==> src/rtl/control_fsm.sv <==
// control_fsm: multi-cycle Moore controller for the TinyV datapath.
// Sequences fetch, register read, decode, execute, memory and writeback,
// with run/halt gating, an illegal-opcode trap and a retired-instruction count.
//
// Ports:
//   clk        in   rising-edge clock
//   reset      in   asynchronous active-low reset
//   run        in   start/continue, sampled only at instruction boundaries
//   codop      in   opcode returned by the datapath
//   pcWrSel    out  PC source: 0 ALU, 1 D reg, 2 jump target
//   pcCtrl     out  unconditional PC write
//   pcCondEn   out  branch PC write enable (qualified by ALU==1 in datapath)
//   irWrCtl    out  IR load enable
//   memAdrSel  out  memory address: 0 PC, 1 D reg
//   memWrCtl   out  memory write
//   aluOp      out  ALU function
//   aluASel    out  ALU A: 0 PC, 1 A reg
//   aluBSel    out  ALU B: 0 B reg, 1 const 4, 2 sign-extended imm
//   regWCtl    out  register-file write
//   regDataSel out  register write data: 0 DM, 1 D reg
//   regWSel    out  register write index: 0 ir[21:17], 1 ir[26:22], 2 r31
//   busy       out  executing an instruction (not IDLE/HALT/TRAP)
//   halted     out  in HALT
//   trap       out  in TRAP
//   instret    out  retired-instruction count
module control_fsm #(
    parameter int unsigned OPCODE_WIDTH = 6,
    parameter int unsigned ALU_SEL_SIZE = 4,
    parameter int unsigned CNT_WIDTH    = 32,
    parameter logic [ALU_SEL_SIZE-1:0] ALU_ADD   = ALU_SEL_SIZE'(4'h0),
    parameter logic [ALU_SEL_SIZE-1:0] ALU_PASSA = ALU_SEL_SIZE'(4'hE)
) (
    input  logic                    clk,
    input  logic                    reset,
    input  logic                    run,
    input  logic [OPCODE_WIDTH-1:0] codop,
    output logic [1:0]              pcWrSel,
    output logic                    pcCtrl,
    output logic                    pcCondEn,
    output logic                    irWrCtl,
    output logic                    memAdrSel,
    output logic                    memWrCtl,
    output logic [ALU_SEL_SIZE-1:0] aluOp,
    output logic                    aluASel,
    output logic [1:0]              aluBSel,
    output logic                    regWCtl,
    output logic                    regDataSel,
    output logic [1:0]              regWSel,
    output logic                    busy,
    output logic                    halted,
    output logic                    trap,
    output logic [CNT_WIDTH-1:0]    instret
);

    localparam logic [ALU_SEL_SIZE-1:0] ALU_BR0 = ALU_SEL_SIZE'(4'h8);
    localparam logic [ALU_SEL_SIZE-1:0] ALU_BR1 = ALU_SEL_SIZE'(4'h9);

    localparam logic [1:0] CLS_R   = 2'b00;
    localparam logic [1:0] CLS_I   = 2'b01;
    localparam logic [1:0] CLS_SPC = 2'b10;

    localparam logic [3:0] FN_LW   = 4'h0;
    localparam logic [3:0] FN_SW   = 4'h1;
    localparam logic [3:0] FN_BR0  = 4'h2;
    localparam logic [3:0] FN_BR1  = 4'h3;
    localparam logic [3:0] FN_JMP  = 4'h4;
    localparam logic [3:0] FN_JAL  = 4'h5;
    localparam logic [3:0] FN_HALT = 4'hF;

    typedef enum logic [4:0] {
        S_IDLE,
        S_FETCH,
        S_REGRD,
        S_DECODE,
        S_EX_R,
        S_WB_R,
        S_EX_I,
        S_WB_I,
        S_ADDR,
        S_MEMRD,
        S_WB_LD,
        S_MEMWR,
        S_BRANCH,
        S_JUMP,
        S_JAL1,
        S_JAL2,
        S_HALT,
        S_TRAP
    } state_t;

    typedef struct packed {
        logic [1:0]              pc_wr_sel;
        logic                    pc_ctrl;
        logic                    pc_cond_en;
        logic                    ir_wr_ctl;
        logic                    mem_adr_sel;
        logic                    mem_wr_ctl;
        logic [ALU_SEL_SIZE-1:0] alu_op;
        logic                    alu_a_sel;
        logic [1:0]              alu_b_sel;
        logic                    reg_w_ctl;
        logic                    reg_data_sel;
        logic [1:0]              reg_w_sel;
        logic                    busy;
        logic                    halted;
        logic                    trap;
    } ctrl_t;

    state_t               r_state;
    state_t               w_next_state;
    ctrl_t                r_ctrl;
    ctrl_t                w_ctrl;
    logic                 w_retire;
    logic [CNT_WIDTH-1:0] r_instret;
    logic [1:0]           w_cls;
    logic [3:0]           w_fn;

    assign w_cls = codop[5:4];
    assign w_fn  = codop[3:0];

    // State register.
    always_ff @(posedge clk or negedge reset) begin
        if (!reset) begin
            r_state <= S_IDLE;
        end else begin
            r_state <= w_next_state;
        end
    end

    // Next-state, retire strobe, and control word for the state being entered.
    // Decoding the next state lets the control word be registered while still
    // lining up exactly with the state it belongs to.
    always_comb begin
        w_next_state = r_state;
        w_retire     = 1'b0;
        w_ctrl       = '0;

        case (r_state)
            S_IDLE:   if (run) w_next_state = S_FETCH;
            S_FETCH:  w_next_state = S_REGRD;
            S_REGRD:  w_next_state = S_DECODE;
            S_DECODE: begin
                case (w_cls)
                    CLS_R:   w_next_state = S_EX_R;
                    CLS_I:   w_next_state = S_EX_I;
                    CLS_SPC: begin
                        case (w_fn)
                            FN_LW, FN_SW:   w_next_state = S_ADDR;
                            FN_BR0, FN_BR1: w_next_state = S_BRANCH;
                            FN_JMP:         w_next_state = S_JUMP;
                            FN_JAL:         w_next_state = S_JAL1;
                            FN_HALT: begin
                                w_next_state = S_HALT;
                                w_retire     = 1'b1;
                            end
                            default:        w_next_state = S_TRAP;
                        endcase
                    end
                    default: w_next_state = S_TRAP;
                endcase
            end
            S_EX_R:   w_next_state = S_WB_R;
            S_EX_I:   w_next_state = S_WB_I;
            S_ADDR:   w_next_state = (w_fn == FN_SW) ? S_MEMWR : S_MEMRD;
            S_MEMRD:  w_next_state = S_WB_LD;
            S_JAL1:   w_next_state = S_JAL2;
            // Instruction completion: run is only looked at here.
            S_WB_R, S_WB_I, S_WB_LD, S_MEMWR, S_BRANCH, S_JUMP, S_JAL2: begin
                w_retire     = 1'b1;
                w_next_state = run ? S_FETCH : S_IDLE;
            end
            S_HALT:   w_next_state = S_HALT;
            S_TRAP:   w_next_state = S_TRAP;
            default:  w_next_state = S_IDLE;
        endcase

        case (w_next_state)
            S_FETCH: begin
                w_ctrl.ir_wr_ctl = 1'b1;
                w_ctrl.alu_b_sel = 2'd1;
                w_ctrl.alu_op    = ALU_ADD;
                w_ctrl.pc_ctrl   = 1'b1;
                w_ctrl.busy      = 1'b1;
            end
            // D captures PC+imm here so it already holds the branch target.
            S_REGRD, S_DECODE: begin
                w_ctrl.alu_b_sel = 2'd2;
                w_ctrl.alu_op    = ALU_ADD;
                w_ctrl.busy      = 1'b1;
            end
            S_EX_R: begin
                w_ctrl.alu_a_sel = 1'b1;
                w_ctrl.alu_b_sel = 2'd0;
                w_ctrl.alu_op    = ALU_SEL_SIZE'(w_fn);
                w_ctrl.busy      = 1'b1;
            end
            S_WB_R: begin
                w_ctrl.reg_data_sel = 1'b1;
                w_ctrl.reg_w_sel    = 2'd0;
                w_ctrl.reg_w_ctl    = 1'b1;
                w_ctrl.busy         = 1'b1;
            end
            S_EX_I: begin
                w_ctrl.alu_a_sel = 1'b1;
                w_ctrl.alu_b_sel = 2'd2;
                w_ctrl.alu_op    = ALU_SEL_SIZE'(w_fn);
                w_ctrl.busy      = 1'b1;
            end
            S_WB_I: begin
                w_ctrl.reg_data_sel = 1'b1;
                w_ctrl.reg_w_sel    = 2'd1;
                w_ctrl.reg_w_ctl    = 1'b1;
                w_ctrl.busy         = 1'b1;
            end
            S_ADDR: begin
                w_ctrl.alu_a_sel = 1'b1;
                w_ctrl.alu_b_sel = 2'd2;
                w_ctrl.alu_op    = ALU_ADD;
                w_ctrl.busy      = 1'b1;
            end
            // Address ALU controls held so D stays stable during the access.
            S_MEMRD: begin
                w_ctrl.alu_a_sel   = 1'b1;
                w_ctrl.alu_b_sel   = 2'd2;
                w_ctrl.alu_op      = ALU_ADD;
                w_ctrl.mem_adr_sel = 1'b1;
                w_ctrl.busy        = 1'b1;
            end
            S_WB_LD: begin
                w_ctrl.reg_data_sel = 1'b0;
                w_ctrl.reg_w_sel    = 2'd1;
                w_ctrl.reg_w_ctl    = 1'b1;
                w_ctrl.busy         = 1'b1;
            end
            S_MEMWR: begin
                w_ctrl.alu_a_sel   = 1'b1;
                w_ctrl.alu_b_sel   = 2'd2;
                w_ctrl.alu_op      = ALU_ADD;
                w_ctrl.mem_adr_sel = 1'b1;
                w_ctrl.mem_wr_ctl  = 1'b1;
                w_ctrl.busy        = 1'b1;
            end
            // Compare A/B; the datapath writes PC<=D only when the result is 1.
            S_BRANCH: begin
                w_ctrl.alu_a_sel  = 1'b1;
                w_ctrl.alu_b_sel  = 2'd0;
                w_ctrl.alu_op     = w_fn[0] ? ALU_BR1 : ALU_BR0;
                w_ctrl.pc_wr_sel  = 2'd1;
                w_ctrl.pc_cond_en = 1'b1;
                w_ctrl.busy       = 1'b1;
            end
            S_JUMP: begin
                w_ctrl.alu_a_sel = 1'b0;
                w_ctrl.pc_wr_sel = 2'd2;
                w_ctrl.pc_ctrl   = 1'b1;
                w_ctrl.busy      = 1'b1;
            end
            // Pass PC through so D captures the return address.
            S_JAL1: begin
                w_ctrl.alu_a_sel = 1'b0;
                w_ctrl.alu_op    = ALU_PASSA;
                w_ctrl.busy      = 1'b1;
            end
            S_JAL2: begin
                w_ctrl.reg_data_sel = 1'b1;
                w_ctrl.reg_w_sel    = 2'd2;
                w_ctrl.reg_w_ctl    = 1'b1;
                w_ctrl.pc_wr_sel    = 2'd2;
                w_ctrl.pc_ctrl      = 1'b1;
                w_ctrl.busy         = 1'b1;
            end
            S_HALT:  w_ctrl.halted = 1'b1;
            S_TRAP:  w_ctrl.trap   = 1'b1;
            default: w_ctrl = '0;
        endcase
    end

    // Registered control word.
    always_ff @(posedge clk or negedge reset) begin
        if (!reset) begin
            r_ctrl <= '0;
        end else begin
            r_ctrl <= w_ctrl;
        end
    end

    // Retired-instruction counter, wraps naturally.
    always_ff @(posedge clk or negedge reset) begin
        if (!reset) begin
            r_instret <= '0;
        end else if (w_retire) begin
            r_instret <= r_instret + CNT_WIDTH'(1);
        end
    end

    assign pcWrSel    = r_ctrl.pc_wr_sel;
    assign pcCtrl     = r_ctrl.pc_ctrl;
    assign pcCondEn   = r_ctrl.pc_cond_en;
    assign irWrCtl    = r_ctrl.ir_wr_ctl;
    assign memAdrSel  = r_ctrl.mem_adr_sel;
    assign memWrCtl   = r_ctrl.mem_wr_ctl;
    assign aluOp      = r_ctrl.alu_op;
    assign aluASel    = r_ctrl.alu_a_sel;
    assign aluBSel    = r_ctrl.alu_b_sel;
    assign regWCtl    = r_ctrl.reg_w_ctl;
    assign regDataSel = r_ctrl.reg_data_sel;
    assign regWSel    = r_ctrl.reg_w_sel;
    assign busy       = r_ctrl.busy;
    assign halted     = r_ctrl.halted;
    assign trap       = r_ctrl.trap;
    assign instret    = r_instret;

endmodule

==> config.mk <==
export PLATFORM = asap7
export DESIGN_NAME = control_fsm
export DESIGN_NICKNAME = d
export VERILOG_FILES = /design/src/rtl/control_fsm.sv
export SDC_FILE = /design/constraint.sdc
export NUM_CORES = 1
export LEC_CHECK = 0
export ABC_AREA = 1
export BUFFER_PORTS_ARGS = -buffer_cell BUFx4_ASAP7_75t_R
export CAP_MARGIN = 20
export CORE_MARGIN = 1.2
export CORE_UTILIZATION = 37
export CORNER = WC
export DETAILED_ROUTE_END_ITERATION = 10
export HOLD_SLACK_MARGIN = 8.0
export PLACE_DENSITY_LB_ADDON = 0.3
export SYNTH_ARGS = -nofsm -noshare
export SYNTH_HDL_FRONTEND = slang
export SYNTH_SLANG_ARGS = --single-unit
==> constraint.sdc <==
# times in ps, capacitances in fF
create_clock -name clk -period 1505 [get_ports clk]
set_input_delay 150.5 -clock clk [delete_from_list [all_inputs] [get_ports clk]]
set_output_delay 150.5 -clock clk [all_outputs]
set_load 2 [all_outputs]
Word level (Yosys, flattened, before mapping)
Cells that the tools add are included.

Register bits: 58. Input bits: 9. Output and inout bits: 53. Logic and storage cells: 96.

$add $sub $neg: 1. Equality and inequality tests: 42. Mux-type cells: 23. Reduce and logical (&&, ||, !) cells: 13.

Operators by type and width (number): == test 5 x 4 -> 1 bit (second input constant) (16); case mux 5 bit (12 select lines) (1); == test 5 x 3 -> 1 bit (second input constant) (8); adder 32 x 1 -> 32 bit (second input constant) (1); case mux 5 bit (5 select lines) (1); == test 5 x 2 -> 1 bit (second input constant) (4); == test 5 bit (second input constant) (4); case mux 4 bit (4 select lines) (1); case mux 5 bit (3 select lines) (1); OR reduction 15 bit (1); 2-to-1 mux 1 bit (13); case mux 4 bit (3 select lines) (1); OR reduction 6 bit (2); == test 5 x 1 -> 1 bit (second input constant) (2); OR reduction 2 bit (5); == test 4 x 2 -> 1 bit (second input constant) (2); == test 4 x 3 -> 1 bit (second input constant) (2); case mux 2 bit (2 select lines) (2); OR reduction 7 bit (1); logical NOT 5 bit (1); 2-to-1 mux 5 bit (1); == test 4 x 1 -> 1 bit (second input constant) (1); == test 4 bit (second input constant) (1); logical NOT 4 bit (1); 6 further kinds (6).

Depth between registers and ports, before layout
Gate-level depths: netlist of run 1.

Depth in word-level cells: 8. Mapped depth: 13. Depth with buffers taken out: 12.

Least setup slack after synthesis of run 1
OpenSTA, ideal clock, no wires.

Path type: input to register. From: in codop[2]. To: reg r_instret[25] (netlist: instret[25]). Setup time: 34.4 ps. Arrival: 477.2 ps. Required time: 1470.6 ps. Setup slack: 993.4 ps. Stages: 10. Path buffers: 1. Path through: BUFx6f -> NAND3x1 -> NOR2x1 -> NAND2x1 -> AOI21x1 -> NAND3x2 -> NOR2x2 -> NAND2x1 -> NOR2x1 -> XOR2x2.

Word-level cells in the longest chain between the ends: 4.

Ends and longest elaborated chain: start, declared (line 36) `input logic [OPCODE_WIDTH-1:0] codop,`; == test 4 bit (line 147) `case (w_fn)`; 2-to-1 mux 1 bit (line 147); 2-to-1 mux 1 bit (line 143) `case (w_cls)`; case mux 1 bit (2 select lines) (line 138) `case (r_state)`; end signal, assigned (line 292) `r_instret <= r_instret + CNT_WIDTH'(1);`; end, declared (line 114) `logic [CNT_WIDTH-1:0] r_instret;`.

Every way passes these cells. A chain may end at the register's enable or synchronous reset.

Worst setup path in the final report of run 1
From: reg r_state[3]. To: reg r_instret[25] (netlist: instret[25]).

Word-level cells in the longest chain between the ends: 3. Elaborated cells on any way between the ends: 10. Those cells by class: eq/ne (8); mux (1); reduce/logical (1).

Ends and longest elaborated chain: start, declared (line 109) `state_t r_state;`; start signal, assigned (line 126) `r_state <= w_next_state;`; == test 5 x 3 -> 1 bit / == test 5 x 4 -> 1 bit (equally long branches) (line 138); OR reduction 7 bit (line 138); case mux 1 bit (2 select lines) (*) (line 138).

Mark *: on every way between the ends. The rest lies on a longest branch, timed or not.

==> results of run 1 <==
-- metrics by stage --
step           area, um^2  hold slack [ps]
2_1_floorplan        49.2             81.3
3_3_place_gp         57.2             84.0
3_5_place_dp         57.2             85.1
4_1_cts              58.3             84.4
5_1_grt              58.3             88.1
6_report             58.3             83.5
-- state kept, by name (all words and copies together) (netlist names) --
| register | count |
|---|---|
| pcWrSel | 2 |
| regDataSel | 1 |
| regWCtl | 1 |
| regWSel | 2 |
| memAdrSel | 1 |
| memWrCtl | 1 |
| trap | 1 |
| instret | 32 |
| r_state | 5 |
| busy | 1 |
| aluBSel | 2 |
| aluOp | 4 |
| pcCtrl | 1 |
| halted | 1 |
| aluASel | 1 |
-- worst min path at each step --
stage / start / to / cells after the start
after global placement: instret[24] / instret[24] / 1
final: instret[24] / instret[24] / 1
after global routing: instret[24] / instret[24] / 1
after floorplan: instret[24] / instret[24] / 1
after detailed placement: instret[24] / instret[24] / 1
after CTS: instret[24] / instret[24] / 1
-- final cells by class --
type	count	area, um^2
Tie cell	56	2.45
Multi-Input combinational cell	184	20.7
Sequential cell	56	21.2
Timing Repair Buffer	61	6.23
Fill cell	674	65.4
Clock buffer	8	1.09
Inverter	88	4.18
Tap cell	82	2.39
-- synthesized netlist by cell type --
cell type	instances	area, um^2
INVx3	6	0.437
NAND2x2	3	0.437
AND2x2	17	1.49
AND3x4	1	0.204
NOR2x1	37	3.24
NAND2x1	27	2.36
XOR2x2	19	3.05
NOR3x1	2	0.321
INVx1	74	3.24
OAI21x1	10	1.17
OA21x2	6	0.612
AOI21x1	12	1.40
TIEHIx1	1	0.0437
AND3x1	12	1.05
OR3x1	4	0.350
NOR2x2	10	1.46
AND4x1	2	0.204
AOI22x1	2	0.292
NAND3x2	3	0.875
AO21x1	7	0.612
INVx5	1	0.102
BUFx2	3	0.219
DFFASRHQNx1	56	21.2
NAND3x1	10	1.60
BUFx6f	3	0.437
INVx2	7	0.408
-- per-layer routing --
| metal | share of wire, % | vias up |
|---|---|---|
| M5 | 5.2 | 0 |
| M1 | - | 1159 |
| M3 | 50 | 112 |
| M4 | 6.8 | 37 |
| M2 | 38 | 1572 |
| M7 | 0 | - |
| M6 | 0 | 0 |
-- report_power, final --
part           switching, W  internal, W   total, W
Sequential       0.00000530    0.0000339  0.0000393
Combinational     0.0000354    0.0000244  0.0000604
Clock             0.0000102    0.0000108  0.0000210
-- cells in the final DEF, fill, tap and decap left out, drive strengths merged --
| cell type | count |
|---|---|
| AND2 | 17 |
| AND3 | 13 |
| AND4 | 2 |
| AO21 | 7 |
| AOI21 | 12 |
| AOI22 | 2 |
| BUF | 69 |
| DFFASRHQN | 56 |
| INV | 88 |
| NAND2 | 30 |
| NAND3 | 13 |
| NOR2 | 47 |
| NOR3 | 2 |
| OA21 | 6 |
| OAI21 | 10 |
| OR3 | 4 |
| TIEHI | 56 |
| XOR2 | 19 |
-- kinds of logic (layout without fill, tap and decap cells) --
group	after synthesis	after routing	share of synthesized area, %
buffers and inverters	94	157	10.3
and+or+nand+nor	128	128	29.0
DFF	56	56	45.3
other	1	56	0.0934
xor gates and xnor gates	19	19	6.51
AOI/OAI and AO/OA	37	37	8.72
-- worst max-delay path, stage by stage, from the launching register on --
cell	delay, ps
DFFASRHQNx1	145
NAND3x1	61
NOR2x1	42
NAND2x1	42
AOI21x1	39
NAND3x2	46
NOR2x2	32
NAND2x1	34
NOR2x1	32
XOR2x2	53
==> results.tsv, run 1 <==
metric	value	unit
outcome	completed	
place_inst	527	
end_kind	flop	
htree_num_levels	2	
io_buffers	61	
first_pass_iters	2	
dieHeight	13.7	um
startpoint	r_state[3]	
synthDistinctLibCells	26	
grt_pass1_vias	2796	
hold_viol_final	0	
cp.required	1563	ps
ys_seq_elements	56	
hpwlAfterDp	652	um
cap_violations	0	
place.gp.congestion	0.510	
slew_headroom	37.7	%
m4_usage	1.76	%
rows	41	
fin_crit_sh	36.8	%
syn_area	46.8	um^2
dp_slack	936	ps
grt_setup_unrepaired	no	
vias	2880	
fin_nets	461	
cts_tree	built	
wl_m4	54	um
grt_max_degree	57	
ir_drop	1.12	mV
synthCells	335	
worst_slack	950	ps
reg2reg_to	instret[25]	
reg2regPathDepth	9	
coreArea	124	um^2
p_total	0.000121	W
drc	0	
viasPerCell	5.38	
clk_path_buf_depth	2	
synthToLayoutAreaGrowth	24.5	%
r2r-start	r_state[3]	
p_leak	679	nW
die_x	13.7	um
clk_latency	85	ps
drt_wl_total	789	um
synth_warnings	1	
clk_pin_slew	43	ps
cp.arrival	613	ps
final_cells	535	
start_util	37.8	%
grt_usage	5.54	%
ant_nets	0	
power_density	2070	nW/um^2
start_kind	flop	
overflow	0	
drive_gt1_share	31.3	%
timing.final.crit_period	555	ps
crit_type	reg2reg	
maxSlewViolCount	0	
rrSetupSlack	950	ps
max_freq	1.80	GHz
endpoint	instret[25]	
die_area	186	um^2
holdBufCountCts	0	
grt.busiest_layer	M2	
cp_max_fo	7	
post_drt_wl_per_cell	1.47	um
cts_setup_buffers	0	
tightestPinTransition	199	ps
diodes	0	
yosysSeqAreaShare	45.3	%
cts.sinks	56	
use_m2	12.0	%
hold_path.class	reg2reg	
route.m3.wl	395	um
skew	5.63	ps
cts_made_buffers	5	
tns	0	ps
grt_pass1_wl	1.32	mm
cts-root-buf	BUFx4	
avgSynthCellArea	0.140	um^2
cts_resized	0	
use_m3	11.0	%
post-route-util	47.1	%
finalSetupViolations	0	
wl_m2	298	um
drtIter0Drc	34	
ioPinCount	62	
No activity file was read; power rests on OpenSTA's default activity.
==> run 2, diff against run 1 <==
==> constraint.sdc (replaced) <==
# times in ps, capacitances in fF
create_clock -name clk -period 500 [get_ports clk]
set_input_delay 50 -clock clk [delete_from_list [all_inputs] [get_ports clk]]
set_output_delay 50 -clock clk [all_outputs]
set_load 2 [all_outputs]
==> run 2 against run 1 <==
Net effect:
- combinational power rose to 3.5 times the previous value
- die area unchanged
- register-to-register slack worse by 930 ps
- cell count up 6.0%
- cell area up 4.4%
- first-iteration DRC count down 5.9%
- core utilization up 2.1 points
- sequential share of layout area down 1.5 points
- maximum frequency up 15%
- clock power rose to 2.6 times the previous value
- clock skew up 0.25 ps
- critical path type unchanged
- largest power group unchanged
==> results.tsv, run 2 (synthesis results as in run 1) <==
metric	value	unit
outcome	completed	
fin_crit_sh	96.5	%
drive_gt1_share	36.5	%
grt_max_degree	57	
crit_type	reg2reg	
start_util	37.8	%
post_drt_wl_per_cell	1.42	um
internal_power	0.000218	W
cts-root-buf	BUFx4	
die_x	13.7	um
grt_pass1_wl	1.33	mm
cp.arrival	542	ps
end_kind	flop	
p_leak	736	nW
cp.required	559	ps
critPathBufInv	3	
finalSetupViolations	0	
worst_slack	17.4	ps
drc	0	
slew_headroom	38.3	%
viasPerCell	5.35	
grt_usage	5.59	%
power_density	6190	nW/um^2
cts_made_buffers	5	
dp_slack	-3.85	ps
cp_top_family	simple AND/OR/NAND/NOR gates	
switchingPower	0.000158	W
start_kind	flop	
vias	3034	
pwr-share-seq	30.1	%
hpwlAfterDp	663	um
switching_share	41.9	%
clk_latency	85	ps
diodes	0	
crit_chain	BUFx2 -> NOR2x2 -> BUFx6f -> INVx3 -> NOR2x2 -> AOI21x1 -> NAND3x1 -> NOR2x2 -> AND2x2 -> NOR2x1 -> NOR2x1 -> NAND3x2	
hold_path.class	in2reg	
drtIter0Drc	32	
holdWs	12.8	ps
final_common_cell	INVx1	
clk_pin_slew	41	ps
first_pass_iters	2	
htree_num_levels	2	
ant_nets	0	
worst_path_most_repeated_cell	NOR2x2	
slowest_delay	120	ps
fin_nets	494	
tightestPinTransition	197	ps
cts.sinks	56	
grt_pass1_vias	2903	
cts_tree	built	
p_clk_share	14.4	%
place.gp.congestion	0.559	
max_freq	2.07	GHz
comb_power_share	55.5	%
grt_setup_unrepaired	yes	
ioPinCount	62	
rows	41	
synthToLayoutAreaGrowth	29.9	%
coreArea	124	um^2
hold_viol_final	0	
overflow	0	
die_area	186	um^2
skew	5.88	ps
cp_max_fo	5	
largest_reg_flops	32	
dieHeight	13.7	um
drt_wl_total	806	um
cap_violations	0	
critPathSlowestCell	DFFASRHQNx1	
ir_drop	3.23	mV
io_buffers	61	
layout.cells.most_common_list	73 x INVx1, 66 x BUFx4, 56 x DFFASRHQNx1, 56 x TIEHIx1, 37 x NOR2x1	
clk_path_buf_depth	2	
timing.final.crit_period	483	ps
maxSlewViolCount	0	
post-route-util	49.2	%
==> run 2: cell count changes in the layout (fill, tap and decap cells not counted), sizes merged <==
| cell | delta |
|---|---|
| BUF | +32 |
==> run 2: worst paths after layout <==
kind / startpoint / endpoint / slack [ps] / depth (start not counted)
worst max-delay path: r_state[2] / busy / 17 / 12
worst min register to register: instret[24] / instret[24] / 83 / 1
worst min-delay path: codop[2] / aluOp[2] / 13 / 2
worst max register to register: r_state[2] / busy / 17 / 12
min in group asynchronous: reset / instret[18] / 22 / 2
max in group asynchronous: reset / aluOp[2] / 425 / 2
==> run 2: stage by stage <==
step                      total power (W)  setup TNS (ps)  std cells  instance area [um^2]
final                            0.000377               0        567                  60.8
after global routing             0.000394           -2.32        567                  60.8
after CTS                        0.000376               0        561                  60.2
after detailed placement         0.000321           -3.85        548                  58.8
after global placement           0.000320           -2.34        548                  58.8
after floorplan                  0.000262               0        390                  49.2
==> run 2: final cells by class <==
cell class,count,area [um^2]
tie,56,2.45
sequential,56,21.2
clock buffer,7,0.860
inverter,88,4.20
timing repair buffer,94,8.92
fill,658,62.9
multi-input combinational,184,20.8
tap,82,2.39
==> run 2: power by group through the flow <==
| stage | Sequential, W | Clock [W] | Combinational, W |
|---|---|---|---|
| after floorplan | 0.000118 | 0 | 0.000144 |
| after global placement | 0.000116 | 0 | 0.000203 |
| after detailed placement | 0.000117 | 0 | 0.000204 |
| after CTS | 0.000114 | 0.0000562 | 0.000206 |
| after global routing | 0.000115 | 0.0000588 | 0.000221 |
| final | 0.000113 | 0.0000543 | 0.000209 |
==> run 2: repair_timing <==
action | in CTS | in global routing
pin swaps | 2 | 4
cloned | 0 | 0
hold buffers | 3 | 1
setup buffers | 3 | 5
setup endpoints to repair | 6 | 12
endpoints found under the hold margin | 46 | 1
resized for setup | 1 | 6
==> run 2: layer usage <==
layer	global-route usage (%)	wire [um]	vias up
M7	0	0	-
M6	0	0	0
M5	2.25	34	0
M4	1.70	59	37
M3	11.6	406	123
M2	11.8	306	1650
M1	-	-	1224
==> run 3, diff against run 2 <==
==> constraint.sdc (replaced) <==
# times in ps, capacitances in fF
create_clock -name clk -period 510 [get_ports clk]
set_input_delay 51 -clock clk [delete_from_list [all_inputs] [get_ports clk]]
set_output_delay 51 -clock clk [all_outputs]
set_load 2 [all_outputs]
==> run 3 against run 2 <==
Net effect:
- core utilization down 0.60 points
- maximum frequency down 2.7%
- die area unchanged
- critical path type unchanged
==> results.tsv, run 3 (synthesis results as in run 1) <==
metric	value	unit
outcome	completed	
post_drt_wl_per_cell	1.46	um
crit_type	reg2reg	
io_buffers	61	
synthToLayoutAreaGrowth	28.3	%
multi_input_area	20.8	um^2
seq_area	21.2	um^2
hpwlAfterDp	681	um
r2r-start	r_state[3]	
cts_made_buffers	5	
viasPerCell	5.33	
cts_tree	built	
finalSetupViolations	0	
largest_reg_flops	32	
cap_violations	0	
final_cells	556	
fin_area	60.1	um^2
placed_area	58.0	um^2
ioPinCount	62	
start_util	37.8	%
cp.arrival	577	ps
cp.required	591	ps
startpoint	r_state[3]	
clk_pin_slew	43	ps
max_freq	2.02	GHz
dieHeight	13.7	um
ir_drop	3.15	mV
coreArea	124	um^2
timing.final.crit_period	496	ps
first_pass_iters	4	
cp_max_fo	6	
post-route-util	48.6	%
p_leak	718	nW
drt_wl_total	812	um
drtIter0Drc	44	
fin_nets	482	
layout.cells.most_common_list	74 x INVx1, 66 x BUFx4, 56 x DFFASRHQNx1, 56 x TIEHIx1, 37 x NOR2x1	
htree_num_levels	2	
start_kind	flop	
drc	0	
overflow	0	
fin_crit_sh	97.3	%
cts-root-buf	BUFx4	
grt_pass1_vias	2927	
drive_gt1_share	34.6	%
hold_path.class	in2reg	
grt_usage	5.80	%
slew_headroom	36.2	%
die_area	186	um^2
worstHoldStart	codop[2]	
skew	5.70	ps
tightestPinTransition	204	ps
hold_viol_final	0	
grt_max_degree	57	
vias	2963	
cts.sinks	56	
grt_pass1_wl	1.39	mm
place.gp.congestion	0.574	
power_density	6100	nW/um^2
die_x	13.7	um
place_inst	538	
filler_cell_count	665	
end_kind	flop	
final_common_cell	INVx1	
diodes	0	
rows	41	
clk_latency	85	ps
ant_nets	0	
tns	0	ps
clk_path_buf_depth	2	
maxSlewViolCount	0	
-- run 3: changes by cell type in the layout (fill, tap and decap cells not counted), sizes merged --
cell | before | now
BUF | 101 | 90
-- run 3: path summary, 6_finish.rpt --
| path | end | slack, ps | cells past startpoint |
|---|---|---|---|
| setup / recovery | aluASel | 14 | 12 |
| hold / removal | aluOp[2] | 13 | 2 |
| setup reg to reg | aluASel | 14 | 12 |
| hold reg to reg | instret[24] | 85 | 1 |
| max in group asynchronous | aluOp[2] | 432 | 2 |
| min in group asynchronous | instret[21] | 21 | 2 |
-- run 3: repair_timing --
| action | 4_1_cts | 5_1_grt |
|---|---|---|
| hold buffers | 3 | 1 |
| resized for setup | 0 | 3 |
| endpoints found under the setup margin | 0 | 6 |
| setup buffers | 0 | 6 |
| hold endpoints to repair | 58 | 1 |
-- run 3: cell type report --
class / count / area share (%)
clock buffer: 8 / 1.82
inverter: 88 / 6.96
multi-input combinational: 184 / 34.7
sequential: 56 / 35.3
tap: 82 / 3.98
tie: 56 / 4.08
timing repair buffer: 82 / 13.2
-- run 3: routing by layer --
layer / GRT usage (%) / vias up / routed length [um]
M1: - / 1201 / -
M2: 13.1 / 1582 / 322
M3: 11.3 / 141 / 395
M4: 1.68 / 39 / 58
M5: 2.34 / 0 / 35
M6: 0 / 0 / 0
M7: 0 / - / 0
-- run 3: critical path, cell delays in order (launching register included) --
cell,delay [ps]
DFFASRHQNx1,107
BUFx3,49
NOR2x2,32
AND3x4,49
INVx1,21
NAND2x1,28
NOR2x2,36
NAND2x1,24
INVx1,20
NAND2x1,24
BUFx2,39
INVx2,16
OR3x1,44
-- run 3: stage by stage --
step	total power, W	setup WS [ps]	hold WS [ps]
global placement	0.000305	17.1	84.0
global route	0.000383	-2.81	8.91
finish	0.000366	14.0	13.2
floorplan	0.000257	6.43	22.8
detailed placement	0.000305	9.85	87.5
CTS	0.000367	5.25	9.43
-- run 3: report_power, final --
part	leakage (nW)	switching [W]	internal, W
Clock	20.0	0.0000301	0.0000319
Sequential	121	0.00000992	0.000100
Combinational	577	0.000114	0.0000801
